==> config.mk <==
export PLATFORM = asap7
export DESIGN_NAME = sr_ff_bank
export DESIGN_NICKNAME = d
export VERILOG_FILES = /design/src/rtl/sr_ff_bank_pkg.sv /design/src/rtl/sr_ff_cell.sv /design/src/rtl/sr_ff_bank.sv
export SDC_FILE = /design/constraint.sdc
export NUM_CORES = 1
export LEC_CHECK = 0
export ABC_AREA = 1
export BUFFER_PORTS_ARGS = -buffer_cell BUFx4_ASAP7_75t_R
export CORE_ASPECT_RATIO = 1.1
export CORE_UTILIZATION = 50
export CORNER = TC
export DETAILED_ROUTE_END_ITERATION = 6
export PLACE_DENSITY = 0.78
export SLEW_MARGIN = 10
export SYNTH_ARGS = -nofsm -noshare
export SYNTH_HDL_FRONTEND = slang
export SYNTH_SLANG_ARGS = --single-unit
==> constraint.sdc <==
# times in ps, capacitances in fF
create_clock -name clk -period 150 [get_ports clk]
set_input_delay 0 -clock clk [delete_from_list [all_inputs] [get_ports clk]]
set_output_delay 0 -clock clk [all_outputs]
set_load 2 [all_outputs]
==> src/rtl/sr_ff_bank_pkg.sv <==
// Shared constants for the sr_ff_bank flip-flop bank: mode encodings and
// the policies that resolve the SR=11 input combination.
package sr_ff_bank_pkg;

  localparam logic [1:0] MODE_SR = 2'b00;
  localparam logic [1:0] MODE_JK = 2'b01;
  localparam logic [1:0] MODE_D  = 2'b10;
  localparam logic [1:0] MODE_T  = 2'b11;

  localparam logic [1:0] POL_HOLD = 2'd0;
  localparam logic [1:0] POL_CLR  = 2'd1;
  localparam logic [1:0] POL_SET  = 2'd2;
  localparam logic [1:0] POL_TGL  = 2'd3;

endpackage

==> src/rtl/sr_ff_cell.sv <==
// Single-channel next-state logic for the configurable flip-flop bank.
// Purely combinational; the owning bank holds the state register.
module sr_ff_cell
  import sr_ff_bank_pkg::*;
(
  input  logic       q,
  input  logic       a,
  input  logic       b,
  input  logic [1:0] mode,
  input  logic [1:0] policy,
  output logic       q_next,
  output logic       invalid
);

  assign invalid = (mode == MODE_SR) && a && b;

  always_comb begin
    q_next = q;
    case (mode)
      MODE_SR: begin
        case ({a, b})
          2'b01: q_next = 1'b0;
          2'b10: q_next = 1'b1;
          2'b11: begin
            case (policy)
              POL_CLR: q_next = 1'b0;
              POL_SET: q_next = 1'b1;
              POL_TGL: q_next = ~q;
              default: q_next = q;
            endcase
          end
          default: q_next = q;
        endcase
      end
      MODE_JK: begin
        case ({a, b})
          2'b01:   q_next = 1'b0;
          2'b10:   q_next = 1'b1;
          2'b11:   q_next = ~q;
          default: q_next = q;
        endcase
      end
      MODE_D:  q_next = a;
      default: q_next = q ^ a;
    endcase
  end

endmodule

==> src/rtl/sr_ff_bank.sv <==
// WIDTH-channel bank of SR/JK/D/T flip-flops with sticky SR-invalid flags.
// Define SR_FF_BANK_ERR_CNT_EN to add the saturating err_cnt event counter.
module sr_ff_bank
  import sr_ff_bank_pkg::*;
#(
  parameter int               WIDTH          = 8,
  parameter logic [WIDTH-1:0] RESET_VAL      = {WIDTH{1'b0}},
  parameter int               INVALID_POLICY = 0,
  parameter int               CNT_W          = 8
) (
  input  logic             clk,
  input  logic             rst,
  input  logic             ce,
  input  logic [1:0]       mode,
  input  logic [WIDTH-1:0] a,
  input  logic [WIDTH-1:0] b,
  input  logic             err_clr,
  output logic [WIDTH-1:0] q,
  output logic [WIDTH-1:0] qn,
  output logic [WIDTH-1:0] err,
  output logic             err_any
`ifdef SR_FF_BANK_ERR_CNT_EN
  ,
  output logic [CNT_W-1:0] err_cnt
`endif
);

  localparam logic [1:0] POLICY = INVALID_POLICY[1:0];

  if (WIDTH < 1 || WIDTH > 64 || CNT_W < 1 || INVALID_POLICY < 0 || INVALID_POLICY > 3)
  begin : g_bad_param
    $error("sr_ff_bank: parameter out of range");
  end

  logic [WIDTH-1:0] q_reg, q_next;
  logic [WIDTH-1:0] err_reg, err_next;
  logic [WIDTH-1:0] cell_next, cell_invalid, invalid_ev;

  genvar gi;
  for (gi = 0; gi < WIDTH; gi++) begin : g_cell
    sr_ff_cell u_cell (
      .q      (q_reg[gi]),
      .a      (a[gi]),
      .b      (b[gi]),
      .mode   (mode),
      .policy (POLICY),
      .q_next (cell_next[gi]),
      .invalid(cell_invalid[gi])
    );
  end

  // An invalid event only counts when the bank is actually clocking.
  assign invalid_ev = cell_invalid & {WIDTH{ce}};
  assign q_next     = ce ? cell_next : q_reg;
  // A fresh event on a channel beats a simultaneous clear.
  assign err_next   = err_clr ? invalid_ev : (err_reg | invalid_ev);

  always_ff @(posedge clk) begin
    if (rst) begin
      q_reg   <= RESET_VAL;
      err_reg <= '0;
    end else begin
      q_reg   <= q_next;
      err_reg <= err_next;
    end
  end

  assign q       = q_reg;
  assign qn      = ~q_reg;
  assign err     = err_reg;
  assign err_any = |err_reg;

`ifdef SR_FF_BANK_ERR_CNT_EN
  localparam logic [CNT_W-1:0] CNT_MAX = {CNT_W{1'b1}};
  localparam logic [CNT_W-1:0] CNT_ONE = {{(CNT_W-1){1'b0}}, 1'b1};

  logic [CNT_W-1:0] cnt_reg, cnt_next;
  logic             any_ev;

  assign any_ev = |invalid_ev;

  always_comb begin
    cnt_next = cnt_reg;
    if (err_clr)
      cnt_next = any_ev ? CNT_ONE : '0;
    else if (any_ev && cnt_reg != CNT_MAX)
      cnt_next = cnt_reg + CNT_ONE;
  end

  always_ff @(posedge clk) begin
    if (rst) cnt_reg <= '0;
    else     cnt_reg <= cnt_next;
  end

  assign err_cnt = cnt_reg;
`endif

endmodule

==> asap7_excerpts/config.mk <==
# Excerpt of asap7/config.mk
# The design's config.mk overrides what is set with ?=.
export DONT_USE_CELLS          = *x1p*_ASAP7* *xp*_ASAP7*
export DONT_USE_CELLS          += SDF* ICG*
export PLACE_DENSITY ?= 0.60
export MIN_ROUTING_LAYER       ?= M2
export MIN_CLK_ROUTING_LAYER   ?= M4
export MAX_ROUTING_LAYER       ?= M7
==> asap7_excerpts/tech.lef <==
# Excerpt of asap7/lef/asap7_tech_1x_201209.lef
LAYER M2
  TYPE ROUTING ;
  DIRECTION HORIZONTAL ;
  WIDTH 0.018 ;
  PITCH 0.045 0.036 ;
END M2
LAYER M3
  TYPE ROUTING ;
  DIRECTION VERTICAL ;
  PITCH 0.036 ;
  WIDTH 0.018 ;
END M3
LAYER M4
  TYPE ROUTING ;
  DIRECTION HORIZONTAL ;
  PITCH 0.048 ;
  WIDTH 0.024 ;
END M4
LAYER M5
  TYPE ROUTING ;
  DIRECTION VERTICAL ;
  PITCH 0.048 ;
  WIDTH 0.024 ;
END M5
LAYER M6
  TYPE ROUTING ;
  DIRECTION HORIZONTAL ;
  PITCH 0.064 ;
  WIDTH 0.032 ;
END M6
LAYER M7
  TYPE ROUTING ;
  DIRECTION VERTICAL ;
  PITCH 0.064 ;
  WIDTH 0.032 ;
  TYPE ROUTING ;
  DIRECTION VERTICAL ;
END M7
# Excerpt of asap7/lef/asap7sc7p5t_28_R_1x_220121a.lef
SITE asap7sc7p5t
  CLASS CORE ;
  SIZE 0.054 BY 0.270 ;
END asap7sc7p5t
==> asap7_excerpts/setRC.tcl <==
# Excerpt of asap7/setRC.tcl
# kohm/um and fF/um, for estimates until the routed wires are extracted.
set_layer_rc -layer M2 -resistance 4.62311E-02 -capacitance 1.84542E-01
set_layer_rc -layer M3 -resistance 3.63251E-02 -capacitance 1.53955E-01
set_layer_rc -layer M4 -resistance 2.03083E-02 -capacitance 1.89434E-01
set_layer_rc -layer M5 -resistance 1.93005E-02 -capacitance 1.71593E-01
set_layer_rc -layer M6 -resistance 1.18619E-02 -capacitance 1.76146E-01
set_layer_rc -layer M7 -resistance 1.25311E-02 -capacitance 1.47030E-01
set_wire_rc -signal -resistance 3.23151E-02 -capacitance 1.73323E-01
set_wire_rc -clock -resistance 5.13971E-02 -capacitance 1.44549E-01
==> asap7_excerpts/cells.lib <==
/* An excerpt, not the whole library; the values are those that the flow read. It holds, for a
   selection of cell families, the type with the most total area after synthesis of run 1. It also
   covers part of the worst setup path after layout of run 1. Some of that path's arcs have their
   delay table, with only the index points near the path's slews and loads. All files have the units
   and conditions of the first. Other cells, attributes and tables are omitted. */
/* asap7/lib/NLDM/asap7sc7p5t_AO_RVT_TT_nldm_211120.lib.gz */
library (asap7sc7p5t_AO_RVT_TT_nldm_211120) {
  delay_model : table_lookup;
  capacitive_load_unit (1,ff);
  leakage_power_unit : "1pW";
  time_unit : "1ps";
  voltage_unit : "1V";
  nom_temperature : 25;
  nom_voltage : 0.7;
  operating_conditions (PVT_0P7V_25C) {
    process : 1;
    temperature : 25;
    voltage : 0.7;
  }
  cell (AOI21x1_ASAP7_75t_R) {
    area : 0.11664;
    leakage_power () {
      value : 126.959;
    }
    pin (Y) {
      direction : output;
      function : "(!A1 * !B) + (!A2 * !B)";
    }
    pin (A1) {
      direction : input;
      capacitance : 1.11252;
    }
    pin (A2) {
      direction : input;
      capacitance : 0.963289;
    }
    pin (B) {
      direction : input;
      capacitance : 1.13437;
    }
  }
}
/* asap7/lib/NLDM/asap7sc7p5t_INVBUF_RVT_TT_nldm_220122.lib.gz */
library (asap7sc7p5t_INVBUF_RVT_TT_nldm_211120) {
  lu_table_template (delay_template_7x7_x1) {
    variable_1 : input_net_transition;
    variable_2 : total_output_net_capacitance;
  }
  cell (BUFx3_ASAP7_75t_R) {
    area : 0.08748;
    pin (Y) {
      direction : output;
      function : "A";
      timing () {
        related_pin : "A";
        timing_sense : positive_unate;
        timing_type : combinational;
        cell_fall (delay_template_7x7_x1) {
          index_1 ("5, 10, 20, 40");
          index_2 ("1.44, 2.88");
          values ( \
            "16.6395, 18.8667", \
            "18.3329, 20.5664", \
            "22.0225, 24.2364", \
            "28.2286, 30.5576" \
          );
        }
      }
    }
    pin (A) {
      direction : input;
      capacitance : 0.62959;
    }
  }
  cell (BUFx4_ASAP7_75t_R) {
    area : 0.10206;
    pin (Y) {
      direction : output;
      function : "A";
      timing () {
        related_pin : "A";
        timing_sense : positive_unate;
        timing_type : combinational;
        cell_fall (delay_template_7x7_x1) {
          index_1 ("5, 10, 20");
          index_2 ("2.88, 5.76");
          values ( \
            "26.2343, 29.8807", \
            "27.8941, 31.5193", \
            "31.4725, 35.1102" \
          );
        }
      }
    }
    pin (A) {
      direction : input;
      capacitance : 0.538751;
    }
  }
  cell (INVx2_ASAP7_75t_R) {
    area : 0.05832;
    pin (Y) {
      direction : output;
      function : "!A";
      timing () {
        related_pin : "A";
        timing_sense : negative_unate;
        timing_type : combinational;
        cell_fall (delay_template_7x7_x1) {
          index_1 ("20, 40, 80");
          index_2 ("1.44, 2.88");
          values ( \
            "9.59509, 12.9774", \
            "12.5998, 17.2747", \
            "16.4394, 22.9061" \
          );
        }
      }
    }
    pin (A) {
      direction : input;
      capacitance : 1.19281;
    }
  }
}
/* asap7/lib/NLDM/asap7sc7p5t_OA_RVT_TT_nldm_211120.lib.gz */
library (asap7sc7p5t_OA_RVT_TT_nldm_211120) {
  cell (OAI21x1_ASAP7_75t_R) {
    area : 0.11664;
    leakage_power () {
      value : 140.085;
    }
    pin (Y) {
      direction : output;
      function : "(!A1 * !A2) + (!B)";
    }
    pin (A1) {
      direction : input;
      capacitance : 1.1124;
    }
    pin (A2) {
      direction : input;
      capacitance : 0.952497;
    }
    pin (B) {
      direction : input;
      capacitance : 1.25069;
    }
  }
}
/* asap7/lib/NLDM/asap7sc7p5t_SEQ_RVT_TT_nldm_220123.lib */
library (asap7sc7p5t_SEQ_RVT_TT_nldm_220123) {
  lu_table_template (delay_template_7x7) {
    variable_1 : input_net_transition;
    variable_2 : total_output_net_capacitance;
  }
  cell (DFFHQNx1_ASAP7_75t_R) {
    area : 0.2916;
    leakage_power () {
      value : 229.737;
    }
    pin (QN) {
      direction : output;
      function : "IQN";
      timing () {
        related_pin : "CLK";
        timing_sense : non_unate;
        timing_type : rising_edge;
        cell_rise (delay_template_7x7) {
          index_1 ("20, 40");
          index_2 ("2.88, 5.76, 11.52");
          values ( \
            "64.6866, 77.9935, 101.628", \
            "70.0953, 83.3979, 107.046" \
          );
        }
      }
    }
    pin (CLK) {
      direction : input;
      capacitance : 0.474736;
    }
    pin (D) {
      direction : input;
      capacitance : 0.558822;
    }
    ff (IQN,IQNN) {
      clocked_on : "CLK";
      next_state : "!D";
    }
  }
}
/* asap7/lib/NLDM/asap7sc7p5t_SIMPLE_RVT_TT_nldm_211120.lib.gz */
library (asap7sc7p5t_SIMPLE_RVT_TT_nldm_211120) {
  cell (NAND2x1_ASAP7_75t_R) {
    area : 0.08748;
    leakage_power () {
      value : 91.2355;
    }
    pin (Y) {
      direction : output;
      function : "(!A) + (!B)";
    }
    pin (A) {
      direction : input;
      capacitance : 0.990183;
    }
    pin (B) {
      direction : input;
      capacitance : 0.990331;
    }
  }
}
======== The excerpt's cells in the synthesized netlist of run 1 ========
cells by type
  cell              number  area (µm²)
  AOI21x1           48      5.599
  DFFHQNx1          16      4.666
  NAND2x1           49      4.287
  OAI21x1           24      2.799
  BUFx3             3       0.262
  other types (13)  118     9.492
  total             258     27.104

======== Cell delays on the worst setup path of the routed design of run 1 ========
Extracted parasitics: loads include the wires, and delays are computed at the effective capacitance, not at the whole load.
launch
  path kind ............................... reg-to-output
  launch clock arrival .................... 44.6 ps
arcs
  cell      pins     transitions  input wire delay (ps)  slew at the input (ps)  load (fF)  cell delay (ps)
  DFFHQNx1  CLK->QN  rise->rise   0.0                    30.8                    3.07       68.4
  INVx2     A->Y     rise->fall   0.1                    39.1                    1.56       12.8
  BUFx3     A->Y     fall->fall   0.1                    14.1                    2.49       21.4
  BUFx4     A->Y     fall->fall   0.2                    10.5                    2.11       27.1
at the end point
  arrival time ............................ 174.8 ps
  data required time ...................... 150.0 ps
  slack ................................... -24.8 ps

==> results.yml, run 1 <==
layout:
  ratio_of_cells_with_drive_above_1_in_the_final_layout_pct: 35.57
  seqCellArea_um2: 4.666
  final-instance-count-excl-fill: 399
  multi_input_comb_area_um2: 18.78
  fill_cells: 297
  finalNetCount: 367
  finalCoreUtilization_pct: 71.73
  final_antenna_diode_count: 0
  syn2layout_area_growth_pct: 39.38
logic_synthesis:
  netlist_top_cells_count: "INVx1_ASAP7_75t_R (50), NAND2x1_ASAP7_75t_R (49), AOI21x1_ASAP7_75t_R (48)"
  synth.yosys.seq_area_share_pct: 17.21
  post_synth_inst_count: 258
  synth.lib_cells_used.distinct: 18
  syn-num-nets: 280
  synthTopCellsByArea: "AOI21x1_ASAP7_75t_R (21%), DFFHQNx1_ASAP7_75t_R (17%), NAND2x1_ASAP7_75t_R (16%), OAI21x1_ASAP7_75t_R (10%), INVx1_ASAP7_75t_R (8.1%)"
  synthMostInstantiatedCell: "INVx1_ASAP7_75t_R"
  yosys.area.top_type: "AOI21x1_ASAP7_75t_R"
  yosys_warnings: 1
  async_reset_ff_share_pct: 0
  synth_seq_cells: 16
  synth_top_flop_cell: "DFFHQNx1_ASAP7_75t_R"
  netlist.area_leader.share_pct: 20.66
  netlist_area_um2: 27.10
  synthesis.area_per_instance_um2: 0.1051
floorplan:
  initial_core_util_pct: 51.47
  die_area_um2: 87.67
  num_io_pins: 47
  rows: 28
  floorplan.die.height_um: 9.721
  design.core.area_um2: 52.66
  die_x_um: 9.019
job:
  maxCapViolCount: 0
clock_tree:
  cts_root_buf: "BUFx2_ASAP7_75t_R"
  clock_tree_from_tritoncts: "done"
  cts_htree_levels: 1
  tritoncts.num_buffers: 3
  cts.sinks: 16
  clkSlewWorstSetupHoldPaths_ps: 31
  insertion_delay_ps: 45
  cts-root-to-sink-buffers: 2
hold_path:
  timing.hold.worst.class: "input pin to flip-flop"
  min_path_cells: 3
  hold_end: "q[2]"
  hold_path_startpoint: "rst"
place:
  placed_cells_incl_taps: 381
  place.port_buffers: 46
  dpl_wire_length_um: 445.1
  place.gp.congestion: 0.5419
worst_setup_path:
  worstPathRequired_ps: 150
  cp-start-kind: "flip-flop"
  timing.setup.critical_path_class: "flip-flop to output pin"
  crit_fanout: 3
  worstPathArrival_ps: 175
  timing.critical_path.to_type: "output pin"
  reg2reg_path_depth: 7
  worst_r2r_startpoint: "q[7]"
  timing.reg2reg.setup_slack_ps: -25
  regToRegEndpoint: "q[7]"
pwr:
  power.switching_fraction_pct: 38.76
  irDropWorstVdd_v: 0.003029
  switchingPower_uw: 164.6
  cellLeakagePower_nw: 35.86
  combinationalPowerShare_pct: 52.0
  cellInternalPower_uw: 260.0
  seq_power_share_pct: 33.1
  pwr_cell_area_nw_per_um2: 11240
  clockPowerShare_pct: 15.0
sta:
  fin_tns_setup_ps: -318.9
  worst_pin_slew_ps: 81.33
  worst_slew_margin_rel_pct: 74.58
  skew_ps: 0
  layout_setup_ws_ps: -24.82
  max_clock_freq_ghz: 5.720
  report.final.setup_viol: 18
  final-max-slew-violation-count: 0
  period_minus_slack_ps: 174.8
  timing.final.hold_violations: 0
  grt_setup_unrepaired: "true"
  fin_crit_sh_pct: 116.5
run_status:
  failed_checks: "setup timing"
  run_status: "finished with violations"
detailed_routing:
  first_iter_violations: 6
  m2_routed_length_um: 208
  wl_final_um: 565
  m3RoutedLength_um: 295
  firstDrtPassIters: 3
  route.m4.wl_um: 36
  via_count: 2309
  drc: 0
  ant_nets: 0
  highest-signal-layer: "M5"
  wl_per_cell_um: 1.416
  average_vias_per_placed_instance: 5.787
grt:
  first_pass_grt_wire_length_um: 963
  total_global_routing_track_utilization_pct: 8.405
  grt_remaining_overflow: 0
  grt_max_degree: 17
  grt_pass1_vias: 2329
-- cell type report --
type	instances	area share (%)
Sequential cell	16	12.35
Tap cell	56	4.323
Clock buffer	3	0.5789
Timing Repair Buffer	97	26.44
Multi-Input combinational cell	175	49.71
Inverter	52	6.600
-- worst max path at each step --
stage,start,end,slack [ps],cells past startpoint
global route,q[7],q[7],-29,7
floorplan,q[4],q[4],-20,5
global placement,mode[1],q[1],-18,9
finish,q[7],q[7],-25,3
CTS,q[7],q[7],-24,3
detailed placement,mode[1],q[1],-19,9
-- per-layer routing --
layer | vias up | global-route usage, %
M1 | 969 | -
M2 | 1210 | 17.49
M3 | 103 | 17.93
M4 | 27 | 1.982
M5 | 0 | 3.098
M6 | 0 | 0
M7 | - | 0
-- power groups by stage --
stage / Clock, mW / Combinational, mW / Sequential [mW]
2_1_floorplan: 0 / 0.133 / 0.147
3_5_place_dp: 0 / 0.205 / 0.145
3_3_place_gp: 0 / 0.203 / 0.145
4_1_cts: 0.0619 / 0.218 / 0.140
6_report: 0.0636 / 0.221 / 0.140
5_1_grt: 0.0642 / 0.230 / 0.141
-- worst max-delay path: stages (launching register included) --
cell,delay [ps]
DFFHQNx1_ASAP7_75t_R,68
INVx2_ASAP7_75t_R,13
BUFx3_ASAP7_75t_R,21
BUFx4_ASAP7_75t_R,27
-- cell usage in the layout (no fill, tap or decap), drive strengths merged --
cell and n:
NAND3 8, XNOR2 8, OAI21 24, OR3 8
NAND2 51, AND4 2, NOR2 25, INV 52
AND2 1, DFFHQN 16, AOI21 48, BUF 100
-- cells by family after synthesis --
kind of cell | share of synthesized area, %
buf+inv | 13.50
flops | 17.21
xor+xnor | 4.734
compound gates | 30.98
simple gates | 33.57
-- timing repair --
item / 4_1_cts / 5_1_grt
pin swaps: 9 / 9
hold endpoints to repair: 16 / 0
hold buffers: 1 / 0
setup buffers: 9 / 6
setup endpoints to repair: 21 / 31
gates resized for setup: 17 / 12
-- stage by stage --
stage	cell area [µm²]	hold slack (ps)	total power [mW]	setup slack [ps]
after global placement	35.59	39.87	0.3485	-17.64
after detailed placement	35.59	39.89	0.3500	-18.55
after global routing	37.78	3.127	0.4354	-29.42
after floorplan	27.22	23.51	0.2805	-20.06
final	37.78	0.01534	0.4246	-24.82
after CTS	37.03	1.997	0.4196	-23.97
No activity file was read; power rests on OpenSTA's default activity.
==> run 2: changes to the inputs <==
Settings changed: CORE_UTILIZATION 50 to 60, PLACE_DENSITY 0.78 to 0.88.
Clock period 150 ps to 220 ps, I/O delays scaled along.
==> run 2 against run 1 <==
Net effect: the flow now finishes without violations; utilization grew 3.8 points; global-route usage is essentially flat; wire length shrank 13%; combinational power shrank 44%; clock power shrank 35%; first-iteration DRC count grew to 4.5 times the previous value; largest cell class unchanged; setup slack gained 69 ps; largest power group unchanged; worst hold slack gained 2.3 ps; count of clock-buffer cells in the layout is the same; non-clock buffer count shrank 48; critical path depth is the same; critical endpoint is now err_any.
==> results.yml, run 2 (synthesized netlist as in run 1, its figures left out) <==
clock_tree:
  cts_htree_levels: 1
  cts.sinks: 16
  tritoncts.num_buffers: 3
  insertion_delay_ps: 43
  number_of_gates_resized_after_cts: 0
  clkSlewWorstSetupHoldPaths_ps: 29
  cts_root_buf: "BUFx2_ASAP7_75t_R"
  cts-root-to-sink-buffers: 2
  clock_tree_from_tritoncts: "done"
layout:
  ratio_of_cells_with_drive_above_1_in_the_final_layout_pct: 22.37
  final_antenna_diode_count: 0
  syn2layout_area_growth_pct: 19.90
  final-instance-count-excl-fill: 345
  fill_cells: 242
  layout.cells.most_common: "INVx1_ASAP7_75t_R"
  seqCellArea_um2: 4.666
  finalNetCount: 319
  finalCoreUtilization_pct: 75.56
  multi_input_comb_area_um2: 18.78
  most_frequent_cells_in_the_layout: "INVx1_ASAP7_75t_R (50), NAND2x1_ASAP7_75t_R (49), AOI21x1_ASAP7_75t_R (48)"
floorplan:
  die_area_um2: 76.08
  die_x_um: 8.408
  rows: 25
  initial_core_util_pct: 63.02
  design.core.area_um2: 43.01
  floorplan.die.height_um: 9.049
  num_io_pins: 47
worst_setup_path:
  timing.critical_path.to_type: "output pin"
  critical-path-slowest-cell: "DFFHQNx1_ASAP7_75t_R"
  cp-start-kind: "flip-flop"
  regToRegEndpoint: "q[0]"
  worst_r2r_startpoint: "q[0]"
  max_stage_delay_ps: 61
  crit_path_cell_chain: "AND4x1, NAND2x1, BUFx4"
  worstPathArrival_ps: 176
  crit_fanout: 2
  timing.setup.critical_path_class: "flip-flop to output pin"
  timing.reg2reg.setup_slack_ps: 53
  worstPathRequired_ps: 220
  reg2reg_path_depth: 6
pwr:
  cellLeakagePower_nw: 26.67
  pwr_cell_area_nw_per_um2: 7972
  irDropWorstVdd_v: 0.002036
  post-layout-total-power_uw: 259.1
place:
  dpl_wire_length_um: 409.3
  place.gp.congestion: 0.4846
  place.port_buffers: 46
  placed_cells_incl_taps: 341
hold_path:
  timing.hold.worst.class: "input pin to flip-flop"
  hold_path_startpoint: "rst"
  hold_end: "q[7]"
  min_path_cells: 3
job:
  maxCapViolCount: 0
detailed_routing:
  m3RoutedLength_um: 241
  average_vias_per_placed_instance: 6.101
  via_count: 2105
  wl_final_um: 494
  wl_per_cell_um: 1.432
  first_iter_violations: 27
  firstDrtPassIters: 2
  route.m4.wl_um: 49
  drc: 0
  ant_nets: 0
  m2_routed_length_um: 180
sta:
  report.final.setup_viol: 0
  fin_crit_sh_pct: 79.85
  max_clock_freq_ghz: 5.692
  grt_setup_unrepaired: "false"
  fin_tns_setup_ps: 0
  worst_pin_slew_ps: 84.49
  skew_ps: 0
  final-max-slew-violation-count: 0
  final_worst_hold_slack_ps: 2.272
  timing.final.hold_violations: 0
  period_minus_slack_ps: 175.7
  worst_slew_margin_rel_pct: 73.60
grt:
  grt_max_degree: 17
  total_global_routing_track_utilization_pct: 8.432
  grt_remaining_overflow: 0
  grt_pass1_vias: 2020
  first_pass_grt_wire_length_um: 817
run_status:
  run_status: "finished clean"
==> run 2: changes by cell type in the layout (fill, tap and decap cells not counted) <==
| cell | delta |
|---|---|
| BUFx6f_ASAP7_75t_R | -13 |
| INVx1_ASAP7_75t_R | +8 |
| INVx2_ASAP7_75t_R | -8 |
| BUFx4f_ASAP7_75t_R | -10 |
| BUFx3_ASAP7_75t_R | -43 |
| BUFx4_ASAP7_75t_R | +18 |
==> run 2: per-stage QoR <==
step           area, µm²  setup WS [ps]
3_3_place_gp       32.21          25.57
4_1_cts            32.50          44.40
6_report           32.50          44.33
5_1_grt            32.50          40.57
3_5_place_dp       32.21          23.69
2_1_floorplan      27.10          48.79
==> run 2: routing by layer <==
| metal | GRT usage [%] | part of all wire [%] | up-vias |
|---|---|---|---|
| M2 | 17.94 | 36 | 1096 |
| M4 | 2.844 | 9.9 | 30 |
| M6 | 0 | 0 | 0 |
| M1 | - | - | 873 |
| M5 | 2.810 | 4.7 | 0 |
| M7 | 0 | 0 | - |
| M3 | 17.25 | 49 | 106 |
==> run 2: worst max path at each step <==
| stage | from | end | slack, ps | cells after the start |
|---|---|---|---|---|
| after floorplan | q[5] | q[5] | 49 | 6 |
| after detailed placement | mode[0] | q[5] | 24 | 7 |
| after CTS | err[4] | err_any | 44 | 3 |
| final | err[5] | err_any | 44 | 3 |
| after global routing | err[7] | err_any | 41 | 3 |
| after global placement | mode[0] | q[2] | 26 | 7 |
==> run 2: report_power, final <==
part           internal, mW  switching (mW)
clock network        0.0142          0.0269
registers            0.0911         0.00355
logic                0.0510          0.0722
==> run 2: layout make-up <==
class,instances,share of cell area (%)
multi-input combinational,175,57.78
timing repair buffer,49,15.39
sequential,16,14.36
inverter,52,7.313
tap,50,4.486
clock buffer,3,0.6729
==> run 2: worst max-delay path: cells and delay by family (launching register included) <==
kind          cells  cell delay [ps]
buf+inv           1               27
simple gates      2               44
flops             1               61
==> run 2: timing repair <==
action                                 4_1_cts  5_1_grt
setup buffers                                0        0
endpoints found under the hold margin       16        0
hold buffers                                 1        0
==> run 3: changes to the inputs <==
Settings changed: ABC_AREA 1 to 0, CORE_UTILIZATION 60 to 47, PLACE_DENSITY 0.88 to 0.78.
Clock period 220 ps to 150 ps, I/O delays scaled along.
==> run 3 against run 2 <==
Net effect: the flow now finishes with violations (setup timing); die area decreased by 9.4%; critical path depth increased by 1; critical endpoint unchanged; sequential share of layout area is 3.0 points higher; count of clock-buffer cells in the layout increased by 1; setup slack got worse by 100 ps.
==> results.yml, run 3 <==
logic_synthesis:
  post_synth_inst_count: 160
  synthTopCellsByArea: "DFFHQNx1_ASAP7_75t_R (25%), AO21x1_ASAP7_75t_R (7.5%), AOI211x1_ASAP7_75t_R (7.5%), OR3x1_ASAP7_75t_R (7.5%), NOR2x2_ASAP7_75t_R (6.3%)"
  synth_top_flop_cell: "DFFHQNx1_ASAP7_75t_R"
  yosys.area.top_type: "DFFHQNx1_ASAP7_75t_R"
  synth.yosys.seq_area_share_pct: 25.00
  netlist.area_leader.share_pct: 25.00
  netlist_area_um2: 18.66
  async_reset_ff_share_pct: 0
  netlist_top_cells_count: "INVx1_ASAP7_75t_R (26), AO21x1_ASAP7_75t_R (16), DFFHQNx1_ASAP7_75t_R (16), OR3x1_ASAP7_75t_R (16), BUFx2_ASAP7_75t_R (11)"
  synth.lib_cells_used.distinct: 19
  synth_seq_cells: 16
  syn-num-nets: 182
  synthMostInstantiatedCell: "INVx1_ASAP7_75t_R"
  yosys_warnings: 1
  synthesis.area_per_instance_um2: 0.1166
clock_tree:
  cts_htree_levels: 1
  insertion_delay_ps: 45
  clock_tree_from_tritoncts: "done"
  clkSlewWorstSetupHoldPaths_ps: 31
  cts-root-to-sink-buffers: 2
  cts_root_buf: "BUFx2_ASAP7_75t_R"
  cts.sinks: 16
  tritoncts.num_buffers: 3
detailed_routing:
  via_count: 1669
  drc: 0
  firstDrtPassIters: 2
  wl_per_cell_um: 1.691
  wl_final_um: 460
  average_vias_per_placed_instance: 6.136
  first_iter_violations: 22
  ant_nets: 0
run_status:
  run_status: "finished with violations"
  failed_checks: "setup timing"
sta:
  final-max-slew-violation-count: 0
  report.final.setup_viol: 18
  fin_tns_setup_ps: -134.2
  max_clock_freq_ghz: 4.845
  worst_slew_margin_rel_pct: 76.77
  period_minus_slack_ps: 206.4
  grt_setup_unrepaired: "true"
  worst_pin_slew_ps: 74.35
  timing.final.hold_violations: 0
  fin_crit_sh_pct: 137.6
  skew_ps: 0
  final_worst_hold_slack_ps: 1.336
  layout_setup_ws_ps: -56.40
worst_setup_path:
  reg2reg_path_depth: 5
  crit_fanout: 2
  worstPathArrival_ps: 206
  timing.reg2reg.setup_slack_ps: -16
  worstPathRequired_ps: 150
  timing.setup.critical_path_class: "flip-flop to output pin"
  cp-start-kind: "flip-flop"
  timing.critical_path.to_type: "output pin"
floorplan:
  num_io_pins: 47
  die_x_um: 8.008
  design.core.area_um2: 38.49
  die_area_um2: 68.94
  rows: 24
  initial_core_util_pct: 48.48
  floorplan.die.height_um: 8.609
layout:
  ratio_of_cells_with_drive_above_1_in_the_final_layout_pct: 57.14
  fill_cells: 206
  most_frequent_cells_in_the_layout: "BUFx4_ASAP7_75t_R (24), BUFx3_ASAP7_75t_R (22), OR3x1_ASAP7_75t_R (16), AO21x1_ASAP7_75t_R (16), DFFHQNx1_ASAP7_75t_R (16)"
  final_antenna_diode_count: 0
  finalCoreUtilization_pct: 70.04
  finalNetCount: 247
  layout.cells.most_common: "BUFx4_ASAP7_75t_R"
  syn2layout_area_growth_pct: 44.46
pwr:
  pwr_cell_area_nw_per_um2: 13550
  irDropWorstVdd_v: 0.003074
  cellLeakagePower_nw: 27.36
place:
  dpl_wire_length_um: 346.6
  place.port_buffers: 46
  place.gp.congestion: 0.5265
grt:
  total_global_routing_track_utilization_pct: 8.129
  first_pass_grt_wire_length_um: 742
  grt_remaining_overflow: 0
  grt_max_degree: 17
  grt_pass1_vias: 1656
job:
  maxCapViolCount: 0
hold_path:
  min_path_cells: 4
  timing.hold.worst.class: "input pin to flip-flop"
==> run 3: cell types whose count changed in the layout (fill, tap and decap cells not counted), moves of 16 or more <==
cell,delta
NAND2x1_ASAP7_75t_R,-41
AOI21x1_ASAP7_75t_R,-40
BUFx3_ASAP7_75t_R,+21
OAI21x1_ASAP7_75t_R,-24
BUFx4_ASAP7_75t_R,-22
NOR2x1_ASAP7_75t_R,-24
AO21x1_ASAP7_75t_R,+16
INVx1_ASAP7_75t_R,-36
==> run 3: critical path, stage by stage (launching register included) <==
cell	delay [ps]
DFFHQNx1_ASAP7_75t_R	61
AND4x1_ASAP7_75t_R	32
AND5x1_ASAP7_75t_R	37
INVx1_ASAP7_75t_R	11
BUFx4f_ASAP7_75t_R	20
==> run 3: what timing repair did <==
action | in CTS | in global routing
cloned | 0 | 0
hold endpoints to repair | 16 | 1
endpoints found under the setup margin | 18 | 29
setup buffers | 13 | 1
resized for setup | 26 | 14
pin swaps | 6 | 2
hold buffers | 5 | 2
==> run 3: cell type report <==
class | count | area [µm²] | area share [%]
Timing Repair Buffer | 77 | 8.121 | 30.12
Tap cell | 48 | 1.400 | 5.192
Sequential cell | 16 | 4.666 | 17.31
Inverter | 26 | 1.312 | 4.867
Clock buffer | 4 | 0.3353 | 1.244
Multi-Input combinational cell | 101 | 11.12 | 41.27
==> run 3: cells by family (layout without fill, tap and decap cells) <==
kind of cell | Yosys count | count (layout) | synth area share, %
simple gates | 53 | 53 | 28.98
compound gates | 48 | 48 | 30.63
buf+inv | 43 | 107 | 15.39
flops | 16 | 16 | 25.00
==> run 3: final timing paths <==
kind,endpoint,from
worst max-delay path,err_any,err[0]
worst max register to register,q[5],q[5]
worst min-delay path,err[3],a[3]
worst min register to register,err[5],err[5]
==> run 3: metal layers <==
layer	wire length (µm)	global-route usage (%)
M2	166	16.76
M3	234	16.80
M4	45	3.254
M5	13	2.457
M6	0	0
M7	0	0
==> run 3: where the power goes <==
group | switching, mW | internal (mW) | total (mW)
combinational | 0.0678 | 0.0821 | 0.150
clock | 0.0435 | 0.0328 | 0.0763
sequential | 0.00566 | 0.133 | 0.139
==> run 3: per-stage QoR <==
stage	cells	area (µm²)	power, mW	setup WS (ps)
6_report	272	26.96	0.3653	-56.40
5_1_grt	272	26.96	0.3739	-62.59
4_1_cts	270	26.48	0.3601	-54.62
3_5_place_dp	251	24.42	0.2731	-9.680
3_3_place_gp	251	24.42	0.2700	-8.652
2_1_floorplan	160	18.78	0.2275	-3.478
